[src/rtl/vec_sequencer.sv]
// Vector command sequencer: queues commands, strip-mines them over lanes_p lanes and returns read results.
// Define VEC_SEQ_PERF_CNT_EN to add saturating busy-cycle and retired-command counters.
module vec_sequencer #(
    parameter int lanes_p        = 4,
    parameter int vlen_p         = 16,
    parameter int els_p          = 8,
    parameter int vdw_p          = 8,
    parameter int op_width_p     = 4,
    parameter int cmd_fifo_els_p = 2,
    localparam int AW  = (els_p > 1) ? $clog2(els_p) : 1,
    localparam int VLW = $clog2(vlen_p + 1),
    localparam int SW  = (vlen_p > 1) ? $clog2(vlen_p) : 1
) (
    input  logic                      clk_i,
    input  logic                      reset_n_i,
    input  logic                      cmd_v_i,
    output logic                      cmd_ready_o,
    input  logic [op_width_p-1:0]     cmd_op_i,
    input  logic [AW-1:0]             cmd_addr_a_i,
    input  logic [AW-1:0]             cmd_addr_b_i,
    input  logic [AW-1:0]             cmd_addr_d_i,
    input  logic [VLW-1:0]            cmd_vl_i,
    input  logic [vdw_p-1:0]          cmd_scalar_i,
    input  logic [vlen_p*vdw_p-1:0]   cmd_wdata_i,
    output logic [lanes_p-1:0]        lane_start_o,
    output logic [op_width_p-1:0]     lane_op_o,
    output logic [AW-1:0]             lane_addr_a_o,
    output logic [AW-1:0]             lane_addr_b_o,
    output logic [AW-1:0]             lane_addr_d_o,
    output logic [vdw_p-1:0]          lane_scalar_o,
    output logic [SW-1:0]             lane_strip_o,
    output logic [lanes_p*vdw_p-1:0]  lane_wdata_o,
    input  logic [lanes_p-1:0]        lane_done_i,
    input  logic [lanes_p-1:0]        lane_v_i,
    input  logic [lanes_p*vdw_p-1:0]  lane_data_i,
    output logic                      resp_v_o,
    output logic [vlen_p*vdw_p-1:0]   resp_data_o,
    input  logic                      resp_yumi_i,
    output logic                      done_o,
    output logic                      busy_o
`ifdef VEC_SEQ_PERF_CNT_EN
    ,
    output logic [31:0]               perf_busy_cycles_o,
    output logic [15:0]               perf_cmds_o
`endif
);

    localparam int PW = (cmd_fifo_els_p > 1) ? $clog2(cmd_fifo_els_p) : 1;
    localparam int CW = $clog2(cmd_fifo_els_p + 1);
    localparam logic [31:0] LANES32 = 32'(lanes_p);
    localparam logic [op_width_p-1:0] OP_READ = op_width_p'(8);

    typedef struct packed {
        logic [op_width_p-1:0]   op;
        logic [AW-1:0]           a;
        logic [AW-1:0]           b;
        logic [AW-1:0]           d;
        logic [VLW-1:0]          vl;
        logic [vdw_p-1:0]        scalar;
        logic [vlen_p*vdw_p-1:0] wdata;
    } cmd_t;

    typedef enum logic [1:0] {IDLE, ISSUE, WAIT, RESP} state_t;

    // Command FIFO
    cmd_t           fifo_mem_q [cmd_fifo_els_p];
    cmd_t           cmd_in;
    cmd_t           head;
    logic [PW-1:0]  wr_ptr_q, wr_ptr_d, rd_ptr_q, rd_ptr_d;
    logic [CW-1:0]  count_q, count_d;
    logic           full_q, full_d;
    logic           push, pop;

    // Working command and sequencing state
    state_t                  state_q, state_d;
    cmd_t                    cmd_q, cmd_d;
    logic [SW-1:0]           strip_q, strip_d;
    logic [lanes_p-1:0]      sticky_q, sticky_d;
    logic [vlen_p*vdw_p-1:0] result_q, result_d;
    logic                    done_q, done_d;
    logic [lanes_p-1:0]      mask;
    logic                    all_done;
    logic                    last_strip;
    logic [VLW-1:0]          head_vl_eff;

    assign cmd_ready_o = ~full_q;
    assign push        = cmd_v_i & ~full_q;
    assign head        = fifo_mem_q[rd_ptr_q];

    always_comb begin
        cmd_in.op     = cmd_op_i;
        cmd_in.a      = cmd_addr_a_i;
        cmd_in.b      = cmd_addr_b_i;
        cmd_in.d      = cmd_addr_d_i;
        cmd_in.vl     = cmd_vl_i;
        cmd_in.scalar = cmd_scalar_i;
        cmd_in.wdata  = cmd_wdata_i;
    end

    always_ff @(posedge clk_i) begin
        if (push) begin
            fifo_mem_q[wr_ptr_q] <= cmd_in;
        end
    end

    always_comb begin
        wr_ptr_d = wr_ptr_q;
        rd_ptr_d = rd_ptr_q;
        count_d  = count_q;
        if (push) begin
            wr_ptr_d = (wr_ptr_q == PW'(cmd_fifo_els_p - 1)) ? '0 : wr_ptr_q + PW'(1);
        end
        if (pop) begin
            rd_ptr_d = (rd_ptr_q == PW'(cmd_fifo_els_p - 1)) ? '0 : rd_ptr_q + PW'(1);
        end
        if (push && !pop) begin
            count_d = count_q + CW'(1);
        end else if (!push && pop) begin
            count_d = count_q - CW'(1);
        end
        full_d = (count_d == CW'(cmd_fifo_els_p));
    end

    // Lane i is active in this strip when its element index lies below the vector length
    for (genvar gi = 0; gi < lanes_p; gi++) begin : g_mask
        assign mask[gi] = (32'(strip_q) * LANES32 + 32'(gi)) < 32'(cmd_q.vl);
    end

    assign all_done    = &(sticky_q | (lane_done_i & mask) | ~mask);
    assign last_strip  = ((32'(strip_q) + 32'd1) * LANES32) >= 32'(cmd_q.vl);
    assign head_vl_eff = (head.vl > VLW'(vlen_p)) ? VLW'(vlen_p) : head.vl;

    always_comb begin
        state_d  = state_q;
        cmd_d    = cmd_q;
        strip_d  = strip_q;
        sticky_d = sticky_q;
        result_d = result_q;
        done_d   = 1'b0;
        pop      = 1'b0;
        case (state_q)
            IDLE: begin
                if (count_q != '0) begin
                    pop      = 1'b1;
                    cmd_d    = head;
                    cmd_d.vl = head_vl_eff;
                    strip_d  = '0;
                    sticky_d = '0;
                    result_d = '0;
                    if (head_vl_eff != '0) begin
                        state_d = ISSUE;
                    end else if (head.op == OP_READ) begin
                        state_d = RESP;
                    end else begin
                        done_d = 1'b1;
                    end
                end
            end
            ISSUE: begin
                state_d = WAIT;
            end
            WAIT: begin
                for (int k = 0; k < vlen_p; k++) begin
                    if (strip_q == SW'(k / lanes_p) && mask[k % lanes_p] && lane_v_i[k % lanes_p]) begin
                        result_d[k*vdw_p +: vdw_p] = lane_data_i[(k % lanes_p)*vdw_p +: vdw_p];
                    end
                end
                if (all_done) begin
                    sticky_d = '0;
                    if (!last_strip) begin
                        strip_d = strip_q + SW'(1);
                        state_d = ISSUE;
                    end else if (cmd_q.op == OP_READ) begin
                        state_d = RESP;
                    end else begin
                        state_d = IDLE;
                        done_d  = 1'b1;
                    end
                end else begin
                    sticky_d = sticky_q | (lane_done_i & mask);
                end
            end
            RESP: begin
                if (resp_yumi_i) begin
                    done_d  = 1'b1;
                    state_d = IDLE;
                end
            end
            default: state_d = IDLE;
        endcase
    end

    always_ff @(posedge clk_i or negedge reset_n_i) begin
        if (!reset_n_i) begin
            wr_ptr_q <= '0;
            rd_ptr_q <= '0;
            count_q  <= '0;
            full_q   <= 1'b0;
            state_q  <= IDLE;
            cmd_q    <= '0;
            strip_q  <= '0;
            sticky_q <= '0;
            result_q <= '0;
            done_q   <= 1'b0;
        end else begin
            wr_ptr_q <= wr_ptr_d;
            rd_ptr_q <= rd_ptr_d;
            count_q  <= count_d;
            full_q   <= full_d;
            state_q  <= state_d;
            cmd_q    <= cmd_d;
            strip_q  <= strip_d;
            sticky_q <= sticky_d;
            result_q <= result_d;
            done_q   <= done_d;
        end
    end

    // Write slice for the current strip; slots of inactive lanes are zeroed
    always_comb begin
        lane_wdata_o = '0;
        for (int k = 0; k < vlen_p; k++) begin
            if (strip_q == SW'(k / lanes_p) && mask[k % lanes_p]) begin
                lane_wdata_o[(k % lanes_p)*vdw_p +: vdw_p] = cmd_q.wdata[k*vdw_p +: vdw_p];
            end
        end
    end

    assign lane_start_o  = (state_q == ISSUE) ? mask : '0;
    assign lane_op_o     = cmd_q.op;
    assign lane_addr_a_o = cmd_q.a;
    assign lane_addr_b_o = cmd_q.b;
    assign lane_addr_d_o = cmd_q.d;
    assign lane_scalar_o = cmd_q.scalar;
    assign lane_strip_o  = strip_q;
    assign resp_v_o      = (state_q == RESP);
    assign resp_data_o   = result_q;
    assign done_o        = done_q;
    assign busy_o        = (state_q != IDLE) || (count_q != '0);

`ifdef VEC_SEQ_PERF_CNT_EN
    logic [31:0] perf_busy_q, perf_busy_d;
    logic [15:0] perf_cmds_q, perf_cmds_d;

    always_comb begin
        perf_busy_d = perf_busy_q;
        perf_cmds_d = perf_cmds_q;
        if (busy_o && perf_busy_q != '1) begin
            perf_busy_d = perf_busy_q + 32'd1;
        end
        if (done_q && perf_cmds_q != '1) begin
            perf_cmds_d = perf_cmds_q + 16'd1;
        end
    end

    always_ff @(posedge clk_i or negedge reset_n_i) begin
        if (!reset_n_i) begin
            perf_busy_q <= '0;
            perf_cmds_q <= '0;
        end else begin
            perf_busy_q <= perf_busy_d;
            perf_cmds_q <= perf_cmds_d;
        end
    end

    assign perf_busy_cycles_o = perf_busy_q;
    assign perf_cmds_o        = perf_cmds_q;
`endif

endmodule

[config.mk]
export PLATFORM = ihp-sg13g2
export DESIGN_NAME = vec_sequencer
export DESIGN_NICKNAME = d
export VERILOG_FILES = /design/src/rtl/vec_sequencer.sv
export SDC_FILE = /design/constraint.sdc
export NUM_CORES = 1
export LEC_CHECK = 0
export ABC_AREA = 1
export BUFFER_PORTS_ARGS = -buffer_cell sg13g2_buf_1
export CAP_MARGIN = 15
export CORE_ASPECT_RATIO = 2
export CORE_UTILIZATION = 57
export DETAILED_ROUTE_END_ITERATION = 8
export PLACE_DENSITY_LB_ADDON = 0.15
export RECOVER_POWER = 25
export SLEW_MARGIN = 20
export SYNTH_ARGS = -nofsm -noshare
export SYNTH_HDL_FRONTEND = slang
export SYNTH_SLANG_ARGS = --single-unit
[constraint.sdc]
create_clock -name clk_i -period 1.4 [get_ports clk_i]
set_input_delay 0.28 -clock clk_i [delete_from_list [all_inputs] [get_ports clk_i]]
set_output_delay 0.28 -clock clk_i [all_outputs]
set_load 0.01 [all_outputs]
==> results of run 1 <==
==> placed cells by master, fill, tap and decap left out, types with 2 or more instances in the layout <==
master,synthesis,routed
nand3_1,25,25
inv_8,2,2
a21o_1,12,12
a221oi_1,6,6
nand2b_1,151,150
nor2_1,40,25
buf_4,14,31
dfrbpq_1,606,598
a22oi_1,36,36
a21o_2,4,4
buf_2,23,114
o21ai_1,658,658
xnor2_1,6,6
mux2_1,102,102
nor3_2,4,6
tiehi,1,308
nor3_1,4,2
nor2b_1,40,33
inv_4,2,7
buf_1,147,691
a21oi_2,1,2
a21oi_1,11,10
nand4_1,4,4
dfrbpq_2,0,8
nand2_2,20,43
nor2b_2,0,7
nand2_1,564,541
nor2_2,7,22
inv_1,228,224
inv_2,9,9
buf_16,1,100
buf_8,25,66
==> layer usage <==
| metal | up-vias | part of all wire, % | wire [um] | track usage (%) |
|---|---|---|---|---|
| Metal5 | - | 0.085 | 96 | 0 |
| Metal2 | 10400 | 54 | 60900 | 35.2 |
| Metal4 | 14 | 6.1 | 6880 | 1.13 |
| Metal3 | 770 | 40 | 44700 | 18.3 |
| Metal1 | 11400 | - | - | - |
==> power breakdown <==
| part | switching [W] | internal [W] |
|---|---|---|
| registers | 0.00300 | 0.0340 |
| logic | 0.0126 | 0.0101 |
| clock network | 0.00512 | 0.0101 |
| total | 0.0207 | 0.0541 |
==> logic make-up (layout without fill, tap and decap cells) <==
group / after synthesis / in the layout / share of synthesized area, %
AND/OR/NAND/NOR: 862 / 862 / 14.0
AO/OA/AOI/OAI: 728 / 728 / 13.9
buffers and inverters: 451 / 1244 / 7.14
flip-flops: 606 / 606 / 61.0
other: 1 / 308 / 0.0149
XOR/XNOR: 6 / 6 / 0.179
multiplexers: 102 / 102 / 3.80
==> final timing paths <==
kind                                          from            endpoint  slack [ns]  cells after the start
worst max-delay path               lane_strip_o[2]    resp_data_o[126]       -0.54                     19
worst min-delay path               cmd_addr_d_i[0]  fifo_mem_q[1][141]        0.14                      3
worst max register to register     lane_strip_o[2]    resp_data_o[126]       -0.54                     19
worst min register to register  fifo_mem_q[0][127]  fifo_mem_q[0][127]        0.28                      2
max in group asynchronous                reset_n_i           cmd_q[21]        0.14                      6
min in group asynchronous                reset_n_i    lane_scalar_o[5]        0.48                      2
==> repair_timing <==
action	4_1_cts	5_1_grt
gates resized for setup	98	61
endpoints found under the setup margin	153	225
setup buffers	68	22
pin swaps	28	21
==> registers in the layout, summed over array words and instances, names as in the netlist <==
register / flops
state_q: 2
count_q: 2
lane_addr_d_o: 3
done_o: 1
lane_strip_o: 4
full_q: 1
resp_data_o: 128
lane_addr_a_o: 3
lane_addr_b_o: 3
rd_ptr_q: 1
lane_op_o: 4
lane_scalar_o: 8
sticky_q: 4
fifo_mem_q: 308
cmd_q: 133
wr_ptr_q: 1
==> per-stage QoR <==
stage / power (W) / util [%] / setup slack [ns] / cells
3_3_place_gp: 0.0571 / 66.6 / -0.163 / 3692
4_1_cts: 0.0740 / 72.8 / -0.495 / 3841
6_report: 0.0748 / 73.2 / -0.536 / 3856
5_1_grt: 0.0780 / 73.2 / -0.656 / 3856
2_1_floorplan: 0.0489 / - / 0.0528 / 3063
3_5_place_dp: 0.0579 / 66.6 / -0.242 / 3695
==> cell type report <==
type	instances	share of cell area, %
sequential	606	48.2
multi-input combinational	1698	25.5
timing repair buffer	905	13.3
clock buffer	97	7.14
tie	308	3.63
inverter	241	2.25
clock inverter	1	0.0118
==> worst min-delay path: cells and delay by family <==
family,cells,cell delay [ns]
AO/OA/AOI/OAI,1,0.06
buffers and inverters,2,0.09
==> reports/metrics.cfg, run 1 <==
[layout]
multi_input_area_um2 = 15700
final_nets = 4051
fillCellCount = 3644
final_area_um2 = 61600
antenna_cells = 0
seq_area_um2 = 29700
drive_gt1_share_pct = 10.9
area_growth_pct = 26.6

[routing]
drc = 0
num_vias = 22500
drt_iter0_drc = 1615
ant_nets = 0
drtPass1Iterations = 6
drt_wl_total_um = 113000
post_drt_wl_per_cell_um = 29.2
avgViaCountPerCell = 5.85

[global_routing]
antenna_found_initial = 0
grt_pass1_vias = 22100
grt_max_degree = 17
grt_use_total_pct = 13.2
grt-ovfl-total = 0
grt_pass1_wl_um = 165000

[critical_path]
cp-start-kind = flop
worstPathMaxFanout = 8
cp_num_buf_inv = 12
critical_path_required_ns = 1.61
critPathMaxStageDelay_ns = 0.21
critPathSlowestCell = dfrbpq_2
critical_path_class = flop to flop
critPathArrivalTime_ns = 2.14
path_cells = buf_8, inv_8, nand2_2, nand2_2, nand2_2, nor2_2, inv_4, nor2_2, buf_2, buf_1, buf_1, buf_1, buf_1, buf_1, buf_1, buf_1, a21o_1, buf_8, mux2_1
cp_top_family = buffers and inverters
cpMostUsedCell = buf_1
cp-end-kind = flop

[timing]
fin_ws_ns = -0.536
relSlewSlack_pct = 84.1
fmax_mhz = 517
worst_clock_skew_ns = 0.0127
min_period_over_period_pct = 138
period_minus_slack_ns = 1.94
setup_violations = 151
whs_ns = 0.141
hold_violations = 0
rsz0062_at_grt = yes
tightest_slew_ns = 0.398
final_max_slew_viol_count = 0
drv_fanout = 1
tns_ns = -41.19

[clock_network]
tritoncts = built
clk_pin_slew_ns = 0.03
cts-htree-levels = 4
cts.sinks = 606
cts-root-buf = buf_16
hold_buffers = 0
insertion_delay_ns = 0.33
numCtsBuffers = 93
cts_buffer_depth = 3

[logic_synthesis]
netlist_area_um2 = 48700
post-synth-top-count-cell = o21ai_1
yosysSeqAreaShare_pct = 61.0
synth-warning-count = 1
ys.flop_type = dfrbpq_1
yosys.area.top_type = dfrbpq_1
syn_inst = 2756
synth-seq-cells = 606
avgSynthCellArea_um2 = 17.7
synth_area_leaders = dfrbpq_1, o21ai_1, nand2_1
ys_top_cells_by_count = o21ai_1, dfrbpq_1, nand2_1
synthDistinctLibCells = 33
yosysTopAreaCellShare_pct = 61.0

[pwr]
ir_drop_v = 0.0228
leakagePower_nw = 1880
cellPowerDensity_nw_per_um2 = 1210

[run_status]
outcome = finished, violations left
violations = fanout limit, setup timing

[floorplan]
dieArea_um2 = 108000
die_w_um = 242
num_io_pins = 391
die_h_um = 448
row_count = 108
start_util_pct = 57.8
core_area_um2 = 84300
nWellTaps = 0

[flow_run]
maxCapViolations = 0

[place]
gp_congestion = 0.578
placed_area_um2 = 56100
dpl.hpwl_um = 90200
port-buffer-count = 390

[worst_hold_path]
hold_class = input port to flop

(Power assumes the default switching activity.)
==> run 2: changes to the inputs <==
- ABC_AREA: 1 -> unset
- CORE_UTILIZATION: 57 -> 58
- CTS_BUF_LIST: unset -> sg13g2_buf_4
==> run 2 against run 1 <==
  * The run still ends with fanout limit, setup timing unresolved
  * Clock power fell by 54%
  * Flip-flop and latch count unchanged
  * Maximum frequency is 6.4% lower
  * Critical path depth down 8
  * Global-route usage decreased by 1.0 points
  * Combinational power down 4%
  * Final area down 2.7%
  * Setup slack got worse by 0.13 ns
  * Largest power group unchanged
==> reports/metrics.cfg, run 2 <==
[flow_run]
maxCapViolations = 0  ; unchanged

[logic_synthesis]
ys_top_cells_by_count = dfrbpq_1, mux2_1, nand2_1
yosys.area.top_type = dfrbpq_1
synthDistinctLibCells = 39  ; +18%
synth-seq-cells = 606  ; unchanged
yosysTopAreaCellShare_pct = 61.9  ; +0.95 points
avgSynthCellArea_um2 = 21.9  ; +24%
synth-warning-count = 1  ; unchanged
netlist_area_um2 = 48000  ; -1.5%
ys.flop_type = dfrbpq_1
synth_area_leaders = dfrbpq_1, mux2_1, o21ai_1
syn_inst = 2191  ; -21%
yosysSeqAreaShare_pct = 61.9  ; +0.95 points
post-synth-top-count-cell = dfrbpq_1

[timing]
fmax_mhz = 484  ; -6.4%
hold_violations = 0  ; unchanged
relSlewSlack_pct = 81.5  ; -2.7 points
period_minus_slack_ns = 2.07  ; +0.132 ns
drv_fanout = 1  ; unchanged
setup_violations = 158  ; +4.6%
tightest_slew_ns = 0.465  ; +0.0671 ns
whs_ns = 0.0869  ; -0.0537 ns
min_period_over_period_pct = 148  ; +9.4 points
worst_clock_skew_ns = 0.0284  ; +0.0157 ns
tns_ns = -36.84  ; +4.36 ns
final_max_slew_viol_count = 0  ; unchanged
rsz0062_at_grt = yes
fin_ws_ns = -0.667  ; -0.132 ns

[clock_network]
clk_pin_slew_ns = 0.05  ; +0.02 ns
numCtsBuffers = 106  ; +14%
insertion_delay_ns = 0.50  ; +0.17 ns
cts-root-buf = buf_4
cts-htree-levels = 4  ; unchanged
cts_buffer_depth = 3  ; unchanged
tritoncts = built
cts.sinks = 606  ; unchanged

[floorplan]
num_io_pins = 391  ; unchanged
dieArea_um2 = 105000  ; -2.9%
core_area_um2 = 82100  ; -2.5%
die_h_um = 442  ; -1.5%
start_util_pct = 58.4  ; +0.60 points
nWellTaps = 0  ; unchanged
die_w_um = 238  ; -1.4%
row_count = 107  ; -0.93%

[pwr]
cellPowerDensity_nw_per_um2 = 1100  ; -9.3%
pwr-share-comb_pct = 33.0  ; +2.7 points
p_sw_share_pct = 25.7  ; -2.0 points
p_int_w = 0.0490  ; -9.4%
pwr-share-seq_pct = 56.3  ; +6.9 points
clkPwrFrac_pct = 10.6  ; -9.7 points
ir_drop_v = 0.0300  ; +32%
leakagePower_nw = 1840  ; -2.3%
netSwitchingPower_w = 0.0169  ; -18%

[layout]
final_cells = 3378  ; -12%
area_growth_pct = 25.0
regMostFlops = fifo_mem_q
layout_commonest_cell = dfrbpq_1
largest_reg_flops = 308  ; unchanged
final_cell_mix = dfrbpq_1, buf_1, mux2_1
final_nets = 3530  ; -13%
antenna_cells = 0  ; unchanged
drive_gt1_share_pct = 11.6  ; +0.66 points

[routing]
avgViaCountPerCell = 5.76  ; -1.5%
drc = 0  ; unchanged
num_vias = 19400  ; -14%
post_drt_wl_per_cell_um = 29.3  ; +0.52%
drt_wl_total_um = 99100  ; -12%
drt_iter0_drc = 1087  ; -33%
drtPass1Iterations = 5  ; -1
ant_nets = 0  ; unchanged

[critical_path]
worstRegToRegCells = 18  ; -1
cp-start-kind = flop
critPathArrivalTime_ns = 1.79  ; -0.35 ns
cp-end-kind = output port
critical_path_class = flop to output port
critical_path_required_ns = 1.12  ; -0.49 ns
r2r_slack_ns = -0.58  ; -0.04 ns
r2r_end = sticky_q[0]
r2r-start = cmd_q[139]
worstPathMaxFanout = 7  ; -1

[global_routing]
grt_pass1_wl_um = 151000  ; -8.6%
grtUsagemetal2_pct = 31.8  ; -3.4 points
grt_max_degree = 17  ; unchanged
antenna_found_initial = 1  ; +1
grtUsagemetal3_pct = 18.2  ; -0.11 points
grt_use_total_pct = 12.2  ; -1.0 points
grt-ovfl-total = 0  ; unchanged
grt_pass1_vias = 20500  ; -7.2%
grt_use_metal4_pct = 0.293  ; -0.83 points
grt-busiest-layer = Metal2

[place]
port-buffer-count = 390  ; unchanged
dpl.hpwl_um = 77500  ; -14%
preCtsSetupSlack_ns = -0.242  ; -0.000440 ns
gp_congestion = 0.574  ; -0.59%
dp_cells = 3030  ; -18%

[worst_hold_path]
hp-start = lane_data_i[26]
hold_class = input port to flop
whs_path_depth = 3  ; unchanged
hold_end = resp_data_o[58]

[run_status]
violations = fanout limit, setup timing
outcome = finished, violations left

-- run 2: changes by cell type after synthesis, moves of 12 or more --
cell,previous run,this run
o21ai_1,658,162
nand2_1,564,202
mux2_1,102,433
inv_1,228,20
nand2b_1,151,6
a21oi_1,11,155
nor2b_1,40,155
a22oi_1,36,72
and2_1,1,36
buf_1,147,168
nand2_2,20,2
buf_8,25,12
buf_2,23,11
buf_4,14,26
-- run 2: logic make-up (layout without fill, tap and decap cells) --
family / after synthesis / count (layout) / share of synthesized area [%]
mux: 441 / 441 / 16.7
flops: 606 / 606 / 61.9
simple gates: 482 / 482 / 8.37
other cells: 1 / 308 / 0.0151
buf+inv: 241 / 1121 / 4.50
xor+xnor: 4 / 4 / 0.121
compound gates: 416 / 416 / 8.36
-- run 2: layer usage --
metal	wire [um]	share of wire, %
Metal4	2880	2.9
Metal5	7	0.0071
Metal2	54400	55
Metal3	41900	42
-- run 2: power groups by stage --
stage | clock network, W | registers [W] | logic, W
floorplan | 0 | 0.0365 | 0.0138
global placement | 0 | 0.0372 | 0.0198
detailed placement | 0 | 0.0375 | 0.0204
CTS | 0.00703 | 0.0371 | 0.0214
global route | 0.00767 | 0.0377 | 0.0237
finish | 0.00702 | 0.0371 | 0.0218
-- run 2: repair_timing --
| item | CTS | global route |
|---|---|---|
| endpoints found under the hold margin | 286 | 19 |
| setup buffers | 34 | 15 |
| hold buffers | 148 | 11 |
| pin swaps | 83 | 57 |
| gates resized for setup | 103 | 40 |
| endpoints found under the setup margin | 188 | 193 |
-- run 2: how the worst max path moves through the flow --
stage	startpoint	endpoint	slack, ns
floorplan	cmd_q[137]	sticky_q[1]	-0.04
global placement	cmd_q[140]	lane_wdata_o[14]	-0.15
detailed placement	cmd_q[139]	lane_wdata_o[15]	-0.24
CTS	cmd_q[139]	lane_wdata_o[12]	-0.64
global route	cmd_q[139]	lane_wdata_o[23]	-0.81
finish	cmd_q[139]	lane_wdata_o[23]	-0.67
-- run 2: worst max-delay path, stage by stage, from the launching register on --
cell and delay (ns):
dfrbpq_2 0.21, buf_8 0.08, nor2b_2 0.04, nor4_2 0.19
buf_2 0.14, nand2_2 0.05, nand2_2 0.09, nor2_2 0.08
buf_8 0.10, a22oi_1 0.11, nand2_2 0.10, buf_8 0.09
-- run 2: stage by stage --
stage          power (W)  instance area (um^2)  util (%)
2_1_floorplan     0.0503                 50200         -
3_5_place_dp      0.0578                 54800      66.7
6_report          0.0659                 60000      73.0
4_1_cts           0.0656                 59700      72.7
5_1_grt           0.0690                 60000      73.0
3_3_place_gp      0.0570                 54800      66.7
-- run 2: cell type report --
cell class,instances,area [um^2]
fillers,3422,22200
clock inverters,41,238
repair buffers,944,9690
flip-flops and latches,606,29700
multi-input cells,1343,16300
inverters,23,131
clock buffers,113,1640
tie cells,308,2240
